`src/rtl/calc1_req_pkg.sv`:
```
// Shared widths, command/response codes and driver state encoding for the
// calc1 request driver.
package calc1_req_pkg;

    localparam int CMD_W   = 4;
    localparam int DATA_W  = 32;
    localparam int RESP_W  = 2;
    localparam int TIMER_W = 16;

    typedef enum logic [CMD_W-1:0] {
        CMD_NOP = 4'b0000,
        CMD_ADD = 4'b0001,
        CMD_SUB = 4'b0010,
        CMD_SLL = 4'b0101,
        CMD_SRL = 4'b0110
    } cmd_e;

    typedef enum logic [RESP_W-1:0] {
        RESP_NONE = 2'b00,
        RESP_OK   = 2'b01,
        RESP_OVF  = 2'b10,
        RESP_ERR  = 2'b11
    } resp_e;

    typedef enum logic [2:0] {
        ST_IDLE  = 3'd0,
        ST_SEND1 = 3'd1,
        ST_SEND2 = 3'd2,
        ST_WAIT  = 3'd3,
        ST_DONE  = 3'd4
    } state_e;

endpackage

```
`src/rtl/calc1_req_timer.sv`:
```
// WAIT-state cycle counter; restarts from zero whenever the driver is not
// waiting and flags the last permitted WAIT cycle.
module calc1_req_timer
    import calc1_req_pkg::*;
#(
    parameter int TIMEOUT_CYCLES = 64
) (
    input  logic c_clk,
    input  logic reset,
    input  logic run,
    output logic expired
);

    logic [TIMER_W-1:0] count;

    always_ff @(posedge c_clk or negedge reset) begin
        if (!reset) begin
            count <= '0;
        end else if (!run) begin
            count <= '0;
        end else if (!expired) begin
            count <= count + 1'b1;
        end
    end

    // Expiry is seen during WAIT cycle TIMEOUT_CYCLES-1, so WAIT lasts exactly TIMEOUT_CYCLES cycles.
    assign expired = run && (count == TIMER_W'(TIMEOUT_CYCLES - 1));

endmodule

```
`src/rtl/calc1_req_driver.sv`:
```
// Drives one calc1_top request port: two-beat command/operand send, waits for
// the response and holds it until consumed. CALC1_REQ_TIMEOUT_EN adds a WAIT abort.
module calc1_req_driver
    import calc1_req_pkg::*;
#(
    parameter int TIMEOUT_CYCLES = 64
) (
    input  logic              c_clk,
    input  logic              reset,
    input  logic              op_valid,
    output logic              op_ready,
    input  logic [CMD_W-1:0]  op_cmd,
    input  logic [DATA_W-1:0] op_data1,
    input  logic [DATA_W-1:0] op_data2,
    output logic [CMD_W-1:0]  req_cmd_out,
    output logic [DATA_W-1:0] req_data_out,
    input  logic [RESP_W-1:0] calc_resp_in,
    input  logic [DATA_W-1:0] calc_data_in,
    output logic              res_valid,
    input  logic              res_ready,
    output logic [RESP_W-1:0] res_resp,
    output logic [DATA_W-1:0] res_data,
    output logic              res_timeout,
    output logic              busy
);

    if (TIMEOUT_CYCLES < 1 || TIMEOUT_CYCLES > 65535) begin : g_bad_timeout
        $error("calc1_req_driver: TIMEOUT_CYCLES must be within 1..65535");
    end

    state_e              state;
    state_e              state_next;
    logic [CMD_W-1:0]    cmd_q;
    logic [DATA_W-1:0]   data1_q;
    logic [DATA_W-1:0]   data2_q;
    logic [RESP_W-1:0]   res_resp_q;
    logic [DATA_W-1:0]   res_data_q;
    logic                res_timeout_q;
    logic                resp_seen;
    logic                timeout_hit;

`ifdef CALC1_REQ_TIMEOUT_EN
    calc1_req_timer #(
        .TIMEOUT_CYCLES(TIMEOUT_CYCLES)
    ) u_timer (
        .c_clk   (c_clk),
        .reset   (reset),
        .run     (state == ST_WAIT),
        .expired (timeout_hit)
    );
`else
    assign timeout_hit = 1'b0;
`endif

    assign resp_seen = (calc_resp_in != RESP_NONE);

    always_comb begin
        state_next = state;
        unique case (state)
            ST_IDLE: begin
                if (op_valid) begin
                    state_next = (op_cmd == CMD_NOP) ? ST_DONE : ST_SEND1;
                end
            end
            ST_SEND1: state_next = ST_SEND2;
            ST_SEND2: state_next = ST_WAIT;
            ST_WAIT: begin
                if (resp_seen || timeout_hit) begin
                    state_next = ST_DONE;
                end
            end
            ST_DONE: begin
                if (res_ready) begin
                    state_next = ST_IDLE;
                end
            end
            default: state_next = ST_IDLE;
        endcase
    end

    // A response arriving on the same cycle as expiry wins over the abort.
    always_ff @(posedge c_clk or negedge reset) begin
        if (!reset) begin
            state         <= ST_IDLE;
            cmd_q         <= '0;
            data1_q       <= '0;
            data2_q       <= '0;
            res_resp_q    <= '0;
            res_data_q    <= '0;
            res_timeout_q <= 1'b0;
        end else begin
            state <= state_next;
            if (op_valid && op_ready) begin
                cmd_q   <= op_cmd;
                data1_q <= op_data1;
                data2_q <= op_data2;
                if (op_cmd == CMD_NOP) begin
                    res_resp_q    <= RESP_NONE;
                    res_data_q    <= '0;
                    res_timeout_q <= 1'b0;
                end
            end
            if (state == ST_WAIT) begin
                if (resp_seen) begin
                    res_resp_q    <= calc_resp_in;
                    res_data_q    <= calc_data_in;
                    res_timeout_q <= 1'b0;
                end else if (timeout_hit) begin
                    res_resp_q    <= RESP_ERR;
                    res_data_q    <= '0;
                    res_timeout_q <= 1'b1;
                end
            end
        end
    end

    assign op_ready     = (state == ST_IDLE) && reset;
    assign busy         = (state != ST_IDLE);
    assign req_cmd_out  = (state == ST_SEND1) ? cmd_q : CMD_NOP;
    assign req_data_out = (state == ST_SEND1) ? data1_q :
                          (state == ST_SEND2) ? data2_q : '0;
    assign res_valid    = (state == ST_DONE);
    assign res_resp     = res_resp_q;
    assign res_data     = res_data_q;
    assign res_timeout  = res_timeout_q;

endmodule

```
`config.mk`:
```
export PLATFORM = asap7
export DESIGN_NAME = calc1_req_driver
export DESIGN_NICKNAME = d
export VERILOG_FILES = /design/src/rtl/calc1_req_pkg.sv /design/src/rtl/calc1_req_timer.sv /design/src/rtl/calc1_req_driver.sv
export SDC_FILE = /design/constraint.sdc
export NUM_CORES = 1
export LEC_CHECK = 0
export ABC_AREA = 1
export BUFFER_PORTS_ARGS = -buffer_cell BUFx2_ASAP7_75t_R
export CORE_MARGIN = 0.5
export CORE_UTILIZATION = 58
export CORNER = TC
export DETAILED_ROUTE_END_ITERATION = 6
export PLACE_DENSITY_LB_ADDON = 0.1
export SLEW_MARGIN = 20
export SYNTH_ARGS = -nofsm -noshare
export SYNTH_HDL_FRONTEND = slang
export SYNTH_HIERARCHICAL = 1
export SYNTH_MINIMUM_KEEP_SIZE = 0
export SYNTH_SLANG_ARGS = --single-unit
```
`constraint.sdc`:
```
# times in ps, capacitances in fF
create_clock -name c_clk -period 730 [get_ports c_clk]
set_input_delay 146 -clock c_clk [delete_from_list [all_inputs] [get_ports c_clk]]
set_output_delay 146 -clock c_clk [all_outputs]
set_load 3 [all_outputs]
```
`asap7_excerpts/config.mk`:
```
# From asap7/config.mk (excerpt)
# The design's config.mk overrides what is set with ?=.
export DONT_USE_CELLS          = *x1p*_ASAP7* *xp*_ASAP7*
export DONT_USE_CELLS          += SDF* ICG*
export IO_PLACER_H             ?= M4
export IO_PLACER_V             ?= M5
export PLACE_DENSITY ?= 0.60
export MIN_ROUTING_LAYER       ?= M2
export MIN_CLK_ROUTING_LAYER   ?= M4
export MAX_ROUTING_LAYER       ?= M7
```
`asap7_excerpts/tech.lef`:
```
# From asap7/lef/asap7_tech_1x_201209.lef (excerpt)
LAYER M2
  TYPE ROUTING ;
  DIRECTION HORIZONTAL ;
  WIDTH 0.018 ;
  PITCH 0.045 0.036 ;
END M2
LAYER M3
  TYPE ROUTING ;
  DIRECTION VERTICAL ;
  PITCH 0.036 ;
  WIDTH 0.018 ;
END M3
LAYER M4
  TYPE ROUTING ;
  DIRECTION HORIZONTAL ;
  PITCH 0.048 ;
  WIDTH 0.024 ;
END M4
LAYER M5
  TYPE ROUTING ;
  DIRECTION VERTICAL ;
  PITCH 0.048 ;
  WIDTH 0.024 ;
END M5
LAYER M6
  TYPE ROUTING ;
  DIRECTION HORIZONTAL ;
  PITCH 0.064 ;
  WIDTH 0.032 ;
END M6
LAYER M7
  TYPE ROUTING ;
  DIRECTION VERTICAL ;
  PITCH 0.064 ;
  WIDTH 0.032 ;
  TYPE ROUTING ;
  DIRECTION VERTICAL ;
END M7
# From asap7/lef/asap7sc7p5t_28_R_1x_220121a.lef (excerpt)
SITE asap7sc7p5t
  CLASS CORE ;
  SIZE 0.054 BY 0.270 ;
END asap7sc7p5t
```
`asap7_excerpts/setRC.tcl`:
```
# From asap7/setRC.tcl (excerpt)
# kohm/um and fF/um, for estimates until the routed wires are extracted.
set_layer_rc -layer M2 -resistance 4.62311E-02 -capacitance 1.84542E-01
set_layer_rc -layer M3 -resistance 3.63251E-02 -capacitance 1.53955E-01
set_layer_rc -layer M4 -resistance 2.03083E-02 -capacitance 1.89434E-01
set_layer_rc -layer M5 -resistance 1.93005E-02 -capacitance 1.71593E-01
set_layer_rc -layer M6 -resistance 1.18619E-02 -capacitance 1.76146E-01
set_layer_rc -layer M7 -resistance 1.25311E-02 -capacitance 1.47030E-01
set_wire_rc -signal -resistance 3.23151E-02 -capacitance 1.73323E-01
set_wire_rc -clock -resistance 5.13971E-02 -capacitance 1.44549E-01
```
`asap7_excerpts/cells.lib`:
```
/* Parts of the Liberty data used for synthesis and timing (excerpt, values as in the source). It
   holds, for a selection of cell families, the type with the most total area after synthesis (run
   1). Some cells of the worst setup path after synthesis (run 1) are included. Some of that path's
   arcs have their delay table, in full. The other tables are samples, cut to their first index
   points. All files have the units and conditions of the first. Other cells, attributes and tables
   are omitted. */
/* asap7/lib/NLDM/asap7sc7p5t_AO_RVT_TT_nldm_211120.lib.gz */
library (asap7sc7p5t_AO_RVT_TT_nldm_211120) {
  delay_model : table_lookup;
  capacitive_load_unit (1,ff);
  leakage_power_unit : "1pW";
  time_unit : "1ps";
  voltage_unit : "1V";
  nom_temperature : 25;
  nom_voltage : 0.7;
  operating_conditions (PVT_0P7V_25C) {
    process : 1;
    temperature : 25;
    voltage : 0.7;
  }
  cell (AOI21x1_ASAP7_75t_R) {
    area : 0.11664;
    leakage_power () {
      value : 126.959;
    }
    pin (Y) {
      direction : output;
      function : "(!A1 * !B) + (!A2 * !B)";
      max_capacitance : 23.04;
    }
    pin (A1) {
      direction : input;
      capacitance : 1.11252;
    }
    pin (A2) {
      direction : input;
      capacitance : 0.963289;
    }
    pin (B) {
      direction : input;
      capacitance : 1.13437;
    }
  }
}
/* asap7/lib/NLDM/asap7sc7p5t_INVBUF_RVT_TT_nldm_220122.lib.gz */
library (asap7sc7p5t_INVBUF_RVT_TT_nldm_211120) {
  lu_table_template (delay_template_7x7_x1) {
    variable_1 : input_net_transition;
    variable_2 : total_output_net_capacitance;
  }
  cell (BUFx2_ASAP7_75t_R) {
    area : 0.0729;
    pin (Y) {
      direction : output;
      function : "A";
      max_capacitance : 92.16;
      timing () {
        related_pin : "A";
        timing_sense : positive_unate;
        timing_type : combinational;
        cell_rise (delay_template_7x7_x1) {
          index_1 ("5, 10, 20, 40, 80, 160, 320");
          index_2 ("1.44, 2.88, 5.76, 11.52, 23.04, 46.08, 92.16");
          values ( \
            "17.1391, 20.4947, 26.5415, 38.1179, 60.9729, 106.576, 197.685", \
            "18.9382, 22.2233, 28.3809, 39.8884, 62.7182, 108.327, 199.436", \
            "22.2077, 25.515, 31.5351, 43.0399, 65.9169, 111.526, 202.637", \
            "27.6291, 31.04, 37.1229, 48.6769, 71.4952, 117.088, 208.215", \
            "34.9755, 38.488, 44.615, 56.2311, 79.1033, 124.755, 215.846", \
            "44.65, 48.4698, 54.6971, 66.3408, 89.2373, 135.164, 226.117", \
            "56.8816, 61.3067, 67.9985, 79.7046, 102.412, 148.057, 239.265" \
          );
        }
      }
    }
    pin (A) {
      direction : input;
      capacitance : 0.534279;
    }
  }
  cell (INVx1_ASAP7_75t_R) {
    area : 0.04374;
    leakage_power () {
      value : 51.1588;
    }
    pin (Y) {
      direction : output;
      function : "!A";
      max_capacitance : 46.08;
    }
    pin (A) {
      direction : input;
      capacitance : 0.619928;
    }
  }
}
/* asap7/lib/NLDM/asap7sc7p5t_OA_RVT_TT_nldm_211120.lib.gz */
library (asap7sc7p5t_OA_RVT_TT_nldm_211120) {
  cell (OAI21x1_ASAP7_75t_R) {
    area : 0.11664;
    leakage_power () {
      value : 140.085;
    }
    pin (Y) {
      direction : output;
      function : "(!A1 * !A2) + (!B)";
      max_capacitance : 46.08;
    }
    pin (A1) {
      direction : input;
      capacitance : 1.1124;
    }
    pin (A2) {
      direction : input;
      capacitance : 0.952497;
    }
    pin (B) {
      direction : input;
      capacitance : 1.25069;
    }
  }
}
/* asap7/lib/NLDM/asap7sc7p5t_SEQ_RVT_TT_nldm_220123.lib */
library (asap7sc7p5t_SEQ_RVT_TT_nldm_220123) {
  power_lut_template (passive_power_template_7x1) {
    variable_1 : input_transition_time;
  }
  cell (DFFASRHQNx1_ASAP7_75t_R) {
    area : 0.37908;
    leakage_power () {
      value : 288.555;
    }
    pin (QN) {
      direction : output;
      function : "IQN";
      max_capacitance : 46.08;
    }
    pin (CLK) {
      direction : input;
      capacitance : 0.462899;
      internal_power () {
        when : "(!D * !RESETN * !SETN * !QN)";
        rise_power (passive_power_template_7x1) {
          index_1 ("5, 10");
          values ( \
            "0.267014, 0.264108" \
          );
        }
      }
    }
    pin (D) {
      direction : input;
      capacitance : 0.561679;
    }
    pin (RESETN) {
      direction : input;
      capacitance : 0.73979;
    }
    pin (SETN) {
      direction : input;
      capacitance : 1.07945;
    }
    ff (IQN,IQNN) {
      clear : "!SETN";
      clocked_on : "CLK";
      next_state : "!D";
      preset : "!RESETN";
    }
  }
}
/* asap7/lib/NLDM/asap7sc7p5t_SIMPLE_RVT_TT_nldm_211120.lib.gz */
library (asap7sc7p5t_SIMPLE_RVT_TT_nldm_211120) {
  lu_table_template (delay_template_7x7_x1) {
    variable_1 : input_net_transition;
    variable_2 : total_output_net_capacitance;
  }
  cell (AND3x1_ASAP7_75t_R) {
    area : 0.08748;
    pin (Y) {
      direction : output;
      function : "(A * B * C)";
      max_capacitance : 46.08;
      timing () {
        related_pin : "A";
        timing_sense : positive_unate;
        timing_type : combinational;
        cell_rise (delay_template_7x7_x1) {
          index_1 ("5, 10, 20, 40, 80, 160, 320");
          index_2 ("0.72, 1.44, 2.88, 5.76, 11.52, 23.04, 46.08");
          values ( \
            "21.9032, 25.6856, 32.1542, 43.9193, 66.7778, 112.209, 202.934", \
            "23.199, 27.0287, 33.423, 45.264, 68.1175, 113.545, 204.27", \
            "26.0651, 29.7847, 36.242, 48.0587, 70.9473, 116.391, 207.117", \
            "30.938, 34.7693, 41.3084, 53.1461, 75.9972, 121.454, 212.187", \
            "37.527, 41.366, 47.9587, 60.032, 83.1851, 128.678, 219.423", \
            "46.8281, 50.8046, 57.4809, 69.4922, 92.6312, 138.593, 229.408", \
            "59.5596, 63.9331, 70.9588, 83.0421, 106.127, 151.84, 243.007" \
          );
        }
      }
    }
    pin (A) {
      direction : input;
      capacitance : 0.589755;
    }
    pin (B) {
      direction : input;
      capacitance : 0.553015;
    }
    pin (C) {
      direction : input;
      capacitance : 0.55229;
    }
  }
  cell (NAND2x1_ASAP7_75t_R) {
    area : 0.08748;
    leakage_power () {
      value : 91.2355;
    }
    pin (Y) {
      direction : output;
      function : "(!A) + (!B)";
      max_capacitance : 46.08;
    }
    pin (A) {
      direction : input;
      capacitance : 0.990183;
    }
    pin (B) {
      direction : input;
      capacitance : 0.990331;
    }
  }
}
```
# Word level (Yosys, flattened, before mapping)
# Cells that the tools add are included.
# classes
n_eq_ne	7
n_mux	20
reduce_logical	7
# op_table
op	count
2-to-1 mux 32 bit	6
one-hot mux 3 bit (5 select lines)	1
2-to-1 mux 3 bit	4
2-to-1 mux 2 bit	4
== test 3 x 2 -> 1 bit (second input constant)	2
logical NOT 4 bit	1
2-to-1 mux 1 bit	4
2-to-1 mux 4 bit	1
inequality test 2 bit (second input constant)	2
== test 3 x 1 -> 1 bit (second input constant)	1
== test 3 bit (second input constant)	1
logical NOT 3 bit	1
AND reduction 3 bit	1
nonzero test 3 bit	1
logical AND 1 bit	2
inequality test 2 x 1 -> 1 bit (second input constant)	1
nonzero test 2 bit	1
# totals
regBits	106
out_inout_bits	74

# Depth between registers and ports, before layout
# Gate-level depths: netlist (run 1).
# logic_depth
word_depth	6
depth_mapped	7
mapped_depth_nobuf	5

# Least setup slack after synthesis (run 1)
# No wires, ideal clock.
# synth_timing
kind	reg-to-output
from	register state[0]
to	output port req_data_out[25]
t_arrival_ps	211.1
required_time_ps	584.0
slack_ps	372.9
path_stages_with_launch	6
n_path_buf	2
cell_sequence	DFFASRHQNx1 INVx1 AND3x1 BUFx2 BUFx2 AO22x1
# synth_between
elab_chain_len	3
# synth_lines
item	line	rtl
start: declaration	calc1_req_driver.sv:31	state_e state;
start signal: assignment	calc1_req_driver.sv:92	state <= state_next;
== test 3 x 2 -> 1 bit	calc1_req_driver.sv:121	(state == ST_SEND2) ? data2_q : '0;
2-to-1 mux 32 bit	calc1_req_driver.sv:121	
2-to-1 mux 32 bit *	calc1_req_driver.sv:120	assign req_data_out = (state == ST_SEND1) ? data1_q :
end: declaration	calc1_req_driver.sv:16	output logic [DATA_W-1:0] req_data_out,
# Every way passes the cells marked *; elsewhere a longest branch is shown, timed or not.

# Worst setup path in the final report (run 1)
# Same ends and word-level chain as after synthesis.

# Use of the excerpt's cells after synthesis (run 1)
# synth_cells_by_type
cell_type	count	area_um2
DFFASRHQNx1	106	40.182
NAND2x1	140	12.247
OAI21x1	103	12.014
INVx1	176	7.698
AOI21x1	37	4.316
BUFx2	22	1.604
AND3x1	2	0.175
types not in the excerpt (15)	70	8.019
total	656	86.255

# Cell delays on the worst setup path before layout (run 1)
# No wires, ideal clock.
# synth_path_start
kind	reg-to-output
launch_clk_at_ps	0.0
# synth_path_arcs
cell_type	pins	edge_in_out	input_slew_ps	load_cap_fF	cell_delay_ps	t_out_ps
DFFASRHQNx1	CLK->QN	rise->fall	0.0	4.43	72.7	72.7
INVx1	A->Y	fall->rise	48.0	1.13	19.9	92.6
AND3x1	A->Y	rise->rise	22.6	0.53	25.7	118.3
BUFx2	A->Y	rise->rise	12.2	5.00	27.5	145.8
BUFx2	A->Y	rise->rise	25.7	4.49	30.5	176.2
AO22x1	B1->Y	rise->rise	23.7	3.00	34.9	211.1
# synth_path_end
t_arrival_ps	211.1
required_time_ps	584.0
slack_ps	372.9

==> results of run 1 <==
-- logic make-up after synthesis --
kind of cell	count (synthesis)
other	1
AO/OA/AOI/OAI	173
AND/OR/NAND/NOR	161
buffers and inverters	215
flip-flops	106
-- synth_stat cells (all sizes together) --
master	n	area (µm²)
INV	177	7.76
NAND2	141	12.4
OAI21	103	12.0
BUF	38	3.09
AOI21	37	4.32
AO22	32	4.20
AND2	6	0.525
OR3	1	0.0875
NOR3	1	0.160
DFFASRHQN	106	40.2
OR4	1	0.102
TIEHI	1	0.0437
NOR2	7	0.671
AND3	2	0.175
AO21	1	0.0875
NAND3	2	0.452
-- stage by stage --
stage	utilization	cell area [µm²]
6_report	0.724	107
5_1_grt	0.724	107
4_1_cts	0.718	106
3_5_place_dp	0.704	104
3_3_place_gp	0.704	104
2_1_floorplan	-	90.8
-- worst max-delay path by stage --
stage          depth (start not counted)     start  slack (ps)               end
2_1_floorplan                          5  state[0]         373  req_data_out[25]
3_3_place_gp                           5     reset         259       data2_q[29]
3_5_place_dp                           5     reset         254       data1_q[22]
4_1_cts                                4  state[0]         214   req_data_out[4]
5_1_grt                                4  state[0]         198  req_data_out[16]
6_report                               4  state[0]         211  req_data_out[25]
-- metal layers --
| metal | GRT usage | up-vias | wire, µm |
|---|---|---|---|
| M1 | - | 2389 | - |
| M2 | 0.246 | 3295 | 535 |
| M3 | 0.247 | 400 | 834 |
| M4 | 0.0281 | 121 | 140 |
| M5 | 0.0456 | 0 | 77 |
| M6 | 0 | 0 | 0 |
| M7 | 0 | - | 0 |
-- worst reg2reg max path, delay by kind of cell (launching register included) --
| family | cells | stage delay, ps |
|---|---|---|
| buffers and inverters | 2 | 95 |
| DFF | 1 | 77 |
| and+or+nand+nor | 4 | 191 |
-- cells in the final DEF, fill, tap and decap left out, types with 2 or more instances in the layout --
cell type	instances
AND2x2	6
NOR2x1	6
BUFx24	2
BUFx8	5
BUFx3	5
BUFx4	9
INVx1	175
AO22x1	32
BUFx2	179
AND3x1	2
TIEHIx1	106
DFFASRHQNx1	106
INVx2	2
AOI21x1	37
OAI21x1	103
NAND2x1	140
-- cell type report --
type / instances / area (µm²)
sequential: 106 / 40.2
fill: 807 / 40.7
clock buffer: 16 / 2.07
tie: 106 / 4.64
tap: 90 / 2.62
multi-input combinational: 334 / 35.2
inverter: 177 / 7.77
timing repair buffer: 186 / 14.4
-- registers in the layout, summed over array words and instances, names as in the netlist --
signal	cells
state	3
res_data	32
data1_q	32
res_resp	2
cmd_q	4
data2_q	32
res_timeout	1
-- power by group --
| part | switching, µW | internal, µW | leakage [µW] |
|---|---|---|---|
| registers | 41.5 | 282 | 0.0179 |
| clock network | 53.3 | 52.2 | 0.00264 |
| logic | 300 | 180 | 0.0458 |
| total | 394 | 514 | 0.0664 |
==> metrics.yaml, run 1 <==
run_status:
  status: "complete, no violations"
logic_synthesis:
  syn_area_per_cell_um2: 0.131
  yosysUniqueCellTypes: 22
  synth-simple-area-share: 0.169
  synth_comb_area_leader: "compound AO/OA/AOI/OAI gates"
  synth_compound_area_frac: 0.239
  yosysWarningCount: 32
  syn_inst: 656
  synth-seq-cells: 106
  synthesis.area_um2: 86.3
  synth_xor_area_frac: 0
  yosysSeqAreaShare: 0.466
  synth_fa_ha_area_frac: 0
floorplanning:
  die_w_um: 13.2
  core-area_um2: 148
  dieArea_um2: 174
  fp.dieH_um: 13.2
  initial_core_util: 0.584
  fp-row-count: 45
  io_pins: 180
power:
  ir_worst_vdd_mv: 2.24
  cellPowerDensity_nw_per_um2: 8500
  p_total_uw: 909
  p_leak_uw: 0.0664
timing:
  period_minus_slack_ps: 519
  setup_violations: 0
  finalClockSkew_ps: 5.15
  fin_ws_ps: 211
  drv_slew: 0
  max-slew-margin-rel: 0.271
  finalHoldViolCount: 0
  holdWs_ps: 68.3
  rsz0062_at_grt: "no"
  setup-tns-final_ps: 0
  fmax_ghz: 1.93
  fin_crit_sh: 0.711
  worst_pin_slew_ps: 233
worst_setup_path:
  r2r_cells: 6
  worstReg2RegStart: "state[2]"
  startpoint_type: "flip-flop"
  path_class: "flip-flop to primary output"
  worst_path_max_delay_cell: "AND3x1"
  max_stage_delay_ps: 123
  rrSetupSlack_ps: 349
  critPathTopFamily: "simple AND/OR/NAND/NOR gates"
  cp_cell_sequence: "INVx1 > AND3x1 > AO22x1 > BUFx2"
  cp_data_required_time_ps: 584
  reg2reg_to: "res_data[30]"
  crit_buf_inv: 2
  cp_max_fo: 37
  cp-end-kind: "primary output"
  arrival_ps: 373
cts:
  root_buffer: "BUFx4"
  clkTransAtPathRegs_ps: 28
  clkSinkCount: 106
  cts_buffers: 9
  clock_latency_ps: 67
  ctsResizeCount: 0
  cts_hold_buf: 0
  h-tree-depth: 3
  postCtsSetupBuffers: 0
  cts_tree: "done"
  clk_path_buf_depth: 2
routing:
  first_pass_iters: 3
  drt_iter0_drc: 89
  drt_wl_total_mm: 1.59
  ant_nets: 0
  viasPerCell: 6.11
  num_vias: 6205
  drc: 0
  routedWlPerCell_um: 1.56
cells_and_area:
  num_antenna_cells: 0
  fin_nets: 1026
  drive_gt1_frac: 0.230
  final_cells: 1015
  syn2layout_area_growth_pct: 23.9
place:
  place_hpwl_mm: 1.13
  routabilityCongestion: 0.557
  portBuffers: 179
  place_inst: 997
  place_ws_ps: 254
global_routing:
  grt_overflow: 0
  grt_pass1_vias: 6231
  grt_max_degree: 129
  grt_first_pass_wirelength_mm: 2.67
  grt_usage: 0.116
hold_path:
  holdPathEnd: "res_data[2]"
  hold_path.class: "flip-flop to flip-flop"
  hp-start: "res_data[2]"
  hold_depth: 3
job:
  cap_violations: 0
(Power assumes the default switching activity.)
==> run 2, diff against run 1 <==
--- a/config.mk
+++ b/config.mk
@@ -8,7 +8,7 @@
 export ABC_AREA = 1
 export BUFFER_PORTS_ARGS = -buffer_cell BUFx2_ASAP7_75t_R
 export CORE_MARGIN = 0.5
-export CORE_UTILIZATION = 58
+export CORE_UTILIZATION = 54
 export CORNER = TC
 export DETAILED_ROUTE_END_ITERATION = 6
 export PLACE_DENSITY_LB_ADDON = 0.1
==> constraint.sdc (replaced) <==
# times in ps, capacitances in fF
create_clock -name c_clk -period 525 [get_ports c_clk]
set_input_delay 105 -clock c_clk [delete_from_list [all_inputs] [get_ports c_clk]]
set_output_delay 105 -clock c_clk [all_outputs]
set_load 3 [all_outputs]
==> run 2 against run 1 <==
Against the previous run:
- clock skew decreased by 0.96 ps
- sequential share of layout area increased by 0.29 points
- die area increased by 6.8%
- sequential cell count unchanged
- first-iteration DRC count increased by 100%
- wire length increased by 0.25%
- largest cell class unchanged
- global-route usage decreased by 0.59 points
- clock power increased by 22%
- core utilization decreased by 4.5 points
- design area decreased by 0.78%
- cell count increased by 0.30%
- critical path depth increased by 1
==> metrics.yaml, run 2 (same netlist as run 1, synthesis figures left out) <==
floorplanning:
  initial_core_util: 0.552  # -0.0323
  fp-row-count: 46  # +2.2%
  die_w_um: 13.6  # +3.4%
  dieArea_um2: 186  # +6.8%
  core-area_um2: 156  # +5.9%
  fp.dieH_um: 13.6  # +3.4%
  io_pins: 180  # unchanged
cts:
  root_buffer: "BUFx4"
  h-tree-depth: 3  # unchanged
  clk_path_buf_depth: 2  # unchanged
  clkSinkCount: 106  # unchanged
  cts_buffers: 9  # unchanged
  ctsResizeCount: 0  # unchanged
  clkTransAtPathRegs_ps: 29  # about the same
  cts_tree: "done"
  clock_latency_ps: 66  # about the same
  postCtsSetupBuffers: 0  # unchanged
  cts_hold_buf: 0  # unchanged
worst_setup_path:
  worstReg2RegStart: "state[0]"
  cp-end-kind: "primary output"
  arrival_ps: 355  # -18 ps
  crit_start: "state[0]"
  cp_data_required_time_ps: 420  # -164 ps
  startpoint_type: "flip-flop"
  cp_max_fo: 23  # -38%
  path_class: "flip-flop to primary output"
global_routing:
  grt_pass1_vias: 6038  # -3.1%
  grt_usage: 0.110  # -0.00589
  grt_overflow: 0  # unchanged
  grt_max_degree: 105  # -19%
  grt_first_pass_wirelength_mm: 2.60  # -2.6%
routing:
  dr_wl_m3_um: 804  # -3.6%
  drt_wl_total_mm: 1.59  # +0.25%
  wl_m2_um: 520  # -2.8%
  m4_length_um: 159  # +14%
  ant_nets: 0  # unchanged
  routedWlPerCell_um: 1.56  # about the same
  first_pass_iters: 4  # +1
  viasPerCell: 5.99  # -2.0%
  num_vias: 6099  # -1.7%
  drt_iter0_drc: 179  # +100%
  drc: 0  # unchanged
place:
  place_hpwl_mm: 1.18  # +3.7%
  portBuffers: 179  # unchanged
  routabilityCongestion: 0.585  # +5.0%
  place_inst: 1002  # +0.50%
power:
  seqPwrFrac: 0.362  # +0.006
  p_int_uw: 691  # +34%
  p_sw_uw: 547  # +39%
  comb_power_share: 0.535  # +0.007
  ir_worst_vdd_mv: 2.95  # +32%
  p_leak_uw: 0.0640  # -3.5%
  swShare: 0.442  # +0.00753
  power_frac_clock: 0.104  # -0.012
  cellPowerDensity_nw_per_um2: 11700  # +37%
timing:
  period_minus_slack_ps: 460
  max-slew-margin-rel: 0.329  # +0.0575
  fmax_ghz: 2.17
  setup-tns-final_ps: 0  # unchanged
  setup_violations: 0  # unchanged
  drv_slew: 0  # unchanged
  finalClockSkew_ps: 4.19  # -0.961 ps
  fin_crit_sh: 0.876
  worst_pin_slew_ps: 215  # -18.4 ps
  rsz0062_at_grt: "no"
  finalHoldViolCount: 0  # unchanged
cells_and_area:
  fin_nets: 1027  # +0.097%
  syn2layout_area_growth_pct: 23.0
  final_cells: 1018  # +0.30%
  mostFrequentLayoutCell: "BUFx2"
  num_antenna_cells: 0  # unchanged
  layout_common_cells: "182 x BUFx2, 175 x INVx1, 140 x NAND2x1"
  drive_gt1_frac: 0.231  # +0.000831
hold_path:
  hold_path.class: "primary input to flip-flop"
  hp-start: "op_data2[17]"
job:
  cap_violations: 0  # unchanged
run_status:
  status: "complete, no violations"
==> run 2: stage by stage <==
step / total power, µW / setup slack [ps] / area [µm²] / hold WS (ps) / utilization
2_1_floorplan: 976 / 209 / 90.8 / 67.7 / -
3_3_place_gp: 1110 / 156 / 104 / 69.7 / 0.668
3_5_place_dp: 1120 / 142 / 104 / 70.2 / 0.668
4_1_cts: 1240 / 66.8 / 106 / 50.3 / 0.679
5_1_grt: 1290 / 49.5 / 106 / 46.7 / 0.679
6_report: 1240 / 65.1 / 106 / 51.9 / 0.679
==> run 2: cell type report <==
class	count	area, µm²
fillers	889	50.2
tie cells	106	4.64
multi-input cells	334	35.2
clock inverters	1	0.0875
clock buffers	15	1.59
inverters	177	7.77
well taps	92	2.68
flip-flops and latches	106	40.2
repair buffers	187	13.9
==> run 2: worst max-delay path, cell delays in order, from the launching register on <==
cell         delay [ps]
DFFASRHQNx1          83
INVx1                24
AND3x1               67
BUFx3                50
AO22x1               30
BUFx2                26
==> run 2: worst paths after layout <==
check / to / slack (ps) / depth (start not counted)
max: req_data_out[7] / 65 / 5
min: data2_q[17] / 52 / 3
max reg2reg: data1_q[19] / 211 / 6
min reg2reg: res_data[27] / 68 / 3
max in group asynchronous: data1_q[3] / 309 / 2
min in group asynchronous: res_data[27] / 54 / 1
==> run 2: layer usage <==
layer / track usage / part of all wire
M6: 0 / 0
M5: 0.0509 / 0.067
M3: 0.230 / 0.51
M4: 0.0269 / 0.10
M7: 0 / 0
M2: 0.232 / 0.33
==> run 2: power groups by stage <==
stage	clock network, µW	registers (µW)	logic, µW
2_1_floorplan	0	449	527
3_3_place_gp	0	454	653
3_5_place_dp	0	456	664
4_1_cts	130	448	666
5_1_grt	137	454	699
6_report	128	448	662
==> run 3, diff against run 2 <==
--- a/config.mk
+++ b/config.mk
@@ -8,8 +8,9 @@
 export ABC_AREA = 1
 export BUFFER_PORTS_ARGS = -buffer_cell BUFx2_ASAP7_75t_R
 export CORE_MARGIN = 0.5
-export CORE_UTILIZATION = 54
+export CORE_UTILIZATION = 55
 export CORNER = TC
+export CTS_BUF_LIST = BUFx4_ASAP7_75t_R BUFx8_ASAP7_75t_R
 export DETAILED_ROUTE_END_ITERATION = 6
 export PLACE_DENSITY_LB_ADDON = 0.1
 export SLEW_MARGIN = 20
==> run 3 against run 2 <==
Against the previous run:
- core utilization grew 0.53 points
- non-clock buffer count is the same
- sequential power is essentially flat
- maximum frequency grew 0.22%
==> metrics.yaml, run 3 (same netlist as run 1, synthesis figures left out) <==
run_status:
  status: "complete, no violations"
floorplanning:
  initial_core_util: 0.557  # +0.00478
  die_w_um: 13.5  # -0.84%
  io_pins: 180  # unchanged
  fp.dieH_um: 13.5  # -0.84%
  fp-row-count: 46  # unchanged
  core-area_um2: 155  # -0.86%
  dieArea_um2: 183  # -1.7%
routing:
  routedWlPerCell_um: 1.55  # -1.1%
  num_vias: 6176  # +1.3%
  drt_wl_total_mm: 1.58  # -1.1%
  ant_nets: 0  # unchanged
  first_pass_iters: 4  # unchanged
  drc: 0  # unchanged
  drt_iter0_drc: 136  # -24%
  viasPerCell: 6.07  # +1.3%
global_routing:
  grt_first_pass_wirelength_mm: 2.60  # -0.12%
  gr-usage-m2: 0.237  # +0.00430
  grt_usage: 0.110  # about the same
  grt_max_degree: 113  # +7.6%
  top_usage_layer: "M2"
  grt_overflow: 0  # unchanged
  grt_use_m4: 0.0285  # +0.00156
  grt_util_m3: 0.232  # +0.00171
  grt_pass1_vias: 6104  # +1.1%
timing:
  fin_crit_sh: 0.874  # -0.00192
  finalClockSkew_ps: 4.24  # +0.0473 ps
  holdWs_ps: 51.2  # -0.683 ps
  max-slew-margin-rel: 0.0881  # -0.241
  setup-tns-final_ps: 0  # unchanged
  drv_slew: 0  # unchanged
  rsz0062_at_grt: "no"
  worst_pin_slew_ps: 292  # +77.1 ps
  finalHoldViolCount: 0  # unchanged
  fin_ws_ps: 66.1  # +1.01 ps
  fmax_ghz: 2.18  # +0.22%
  setup_violations: 0  # unchanged
  period_minus_slack_ps: 459  # -1.01 ps
power:
  seqPwrFrac: 0.363  # about the same
  swShare: 0.448  # +0.00622
  cellPowerDensity_nw_per_um2: 11700  # -0.13%
  p_leak_uw: 0.0638  # -0.31%
  power_frac_clock: 0.100  # -0.004
  comb_power_share: 0.538  # +0.003
  p_int_uw: 682  # -1.3%
  ir_worst_vdd_mv: 2.70  # -8.6%
  p_sw_uw: 553  # +1.2%
cells_and_area:
  drive_gt1_frac: 0.231  # unchanged
  syn2layout_area_growth_pct: 22.9  # about the same
  fin_nets: 1027  # unchanged
  regArea_um2: 40.2  # unchanged
  layout_common_cells: "178 x BUFx2, 175 x INVx1, 140 x NAND2x1"
  final_cells: 1018  # unchanged
  finish.instance_area_um2: 106  # about the same
  mostFrequentLayoutCell: "BUFx2"
  num_antenna_cells: 0  # unchanged
  multi_input_area_um2: 35.2  # unchanged
  fillers: 873  # -1.8%
cts:
  root_buffer: "BUFx4"
  clk_path_buf_depth: 2  # unchanged
  postCtsSetupBuffers: 0  # unchanged
  clkSinkCount: 106  # unchanged
  clock_latency_ps: 66  # about the same
  cts_hold_buf: 0  # unchanged
  cts_buffers: 9  # unchanged
  h-tree-depth: 3  # unchanged
  ctsResizeCount: 0  # unchanged
  cts_tree: "done"
  clkTransAtPathRegs_ps: 30  # +2 ps
worst_setup_path:
  cp_data_required_time_ps: 420  # about the same
  startpoint_type: "flip-flop"
  arrival_ps: 354  # about the same
  path_class: "flip-flop to primary output"
  cp_max_fo: 21  # -8.7%
  cp-end-kind: "primary output"
place:
  place_hpwl_mm: 1.15  # -1.9%
  place_ws_ps: 142  # +0.292 ps
  post_dp_cell_area_um2: 104  # unchanged
  portBuffers: 179  # unchanged
  place_inst: 1002  # unchanged
  routabilityCongestion: 0.564  # -3.6%
job:
  cap_violations: 0  # unchanged
hold_path:
  hold_path.class: "primary input to flip-flop"
## run 3: cell types whose count changed in the layout (fill, tap and decap cells not counted)
cell / change
INVx3: +2
BUFx10: -2
BUFx6f: +2
INVx6: +1
BUFx2: -4
INVx2: +1
INVx4: +1
BUFx3: -1
## run 3: power by group through the flow
stage                     combinational (µW)  sequential (µW)  clock [µW]
final                                    664              448         123
after global routing                     698              454         133
after CTS                                667              448         126
after detailed placement                 665              457           0
after global placement                   652              454           0
after floorplan                          527              449           0
## run 3: cell type report
type | count | area share
clock buffers | 10 | 0.0103
clock inverters | 6 | 0.00468
inverters | 177 | 0.0733
multi-input cells | 334 | 0.332
flip-flops and latches | 106 | 0.379
well taps | 92 | 0.0253
tie cells | 106 | 0.0437
repair buffers | 187 | 0.132
## run 3: final timing paths
| path | startpoint | end | slack [ps] | depth (start not counted) |
|---|---|---|---|---|
| max | state[0] | req_data_out[2] | 66 | 5 |
| min | op_data2[6] | data2_q[6] | 51 | 3 |
| max reg2reg | state[0] | data1_q[19] | 162 | 6 |
| min reg2reg | res_data[24] | res_data[24] | 68 | 3 |
| max in group asynchronous | reset | data1_q[24] | 388 | 2 |
| min in group asynchronous | reset | data1_q[9] | 82 | 2 |
## run 3: routing by layer
| metal | vias up | routed length (µm) |
|---|---|---|
| M7 | - | 0 |
| M6 | 0 | 0 |
| M5 | 0 | 79 |
| M4 | 117 | 152 |
| M3 | 412 | 810 |
| M2 | 3256 | 533 |
| M1 | 2391 | - |
## run 3: worst max-delay path, cell delays in order (launching register included)
cell and delay, ps:
DFFASRHQNx1 84, INVx1 22, AND3x1 72, BUFx3 52
AO22x1 28, BUFx2 25
## run 3: stage by stage
step                power (µW)  utilization
finish                    1240        0.684
global route              1290        0.684
CTS                       1240        0.684
detailed placement        1120        0.674
global placement          1110        0.674
floorplan                  976            -
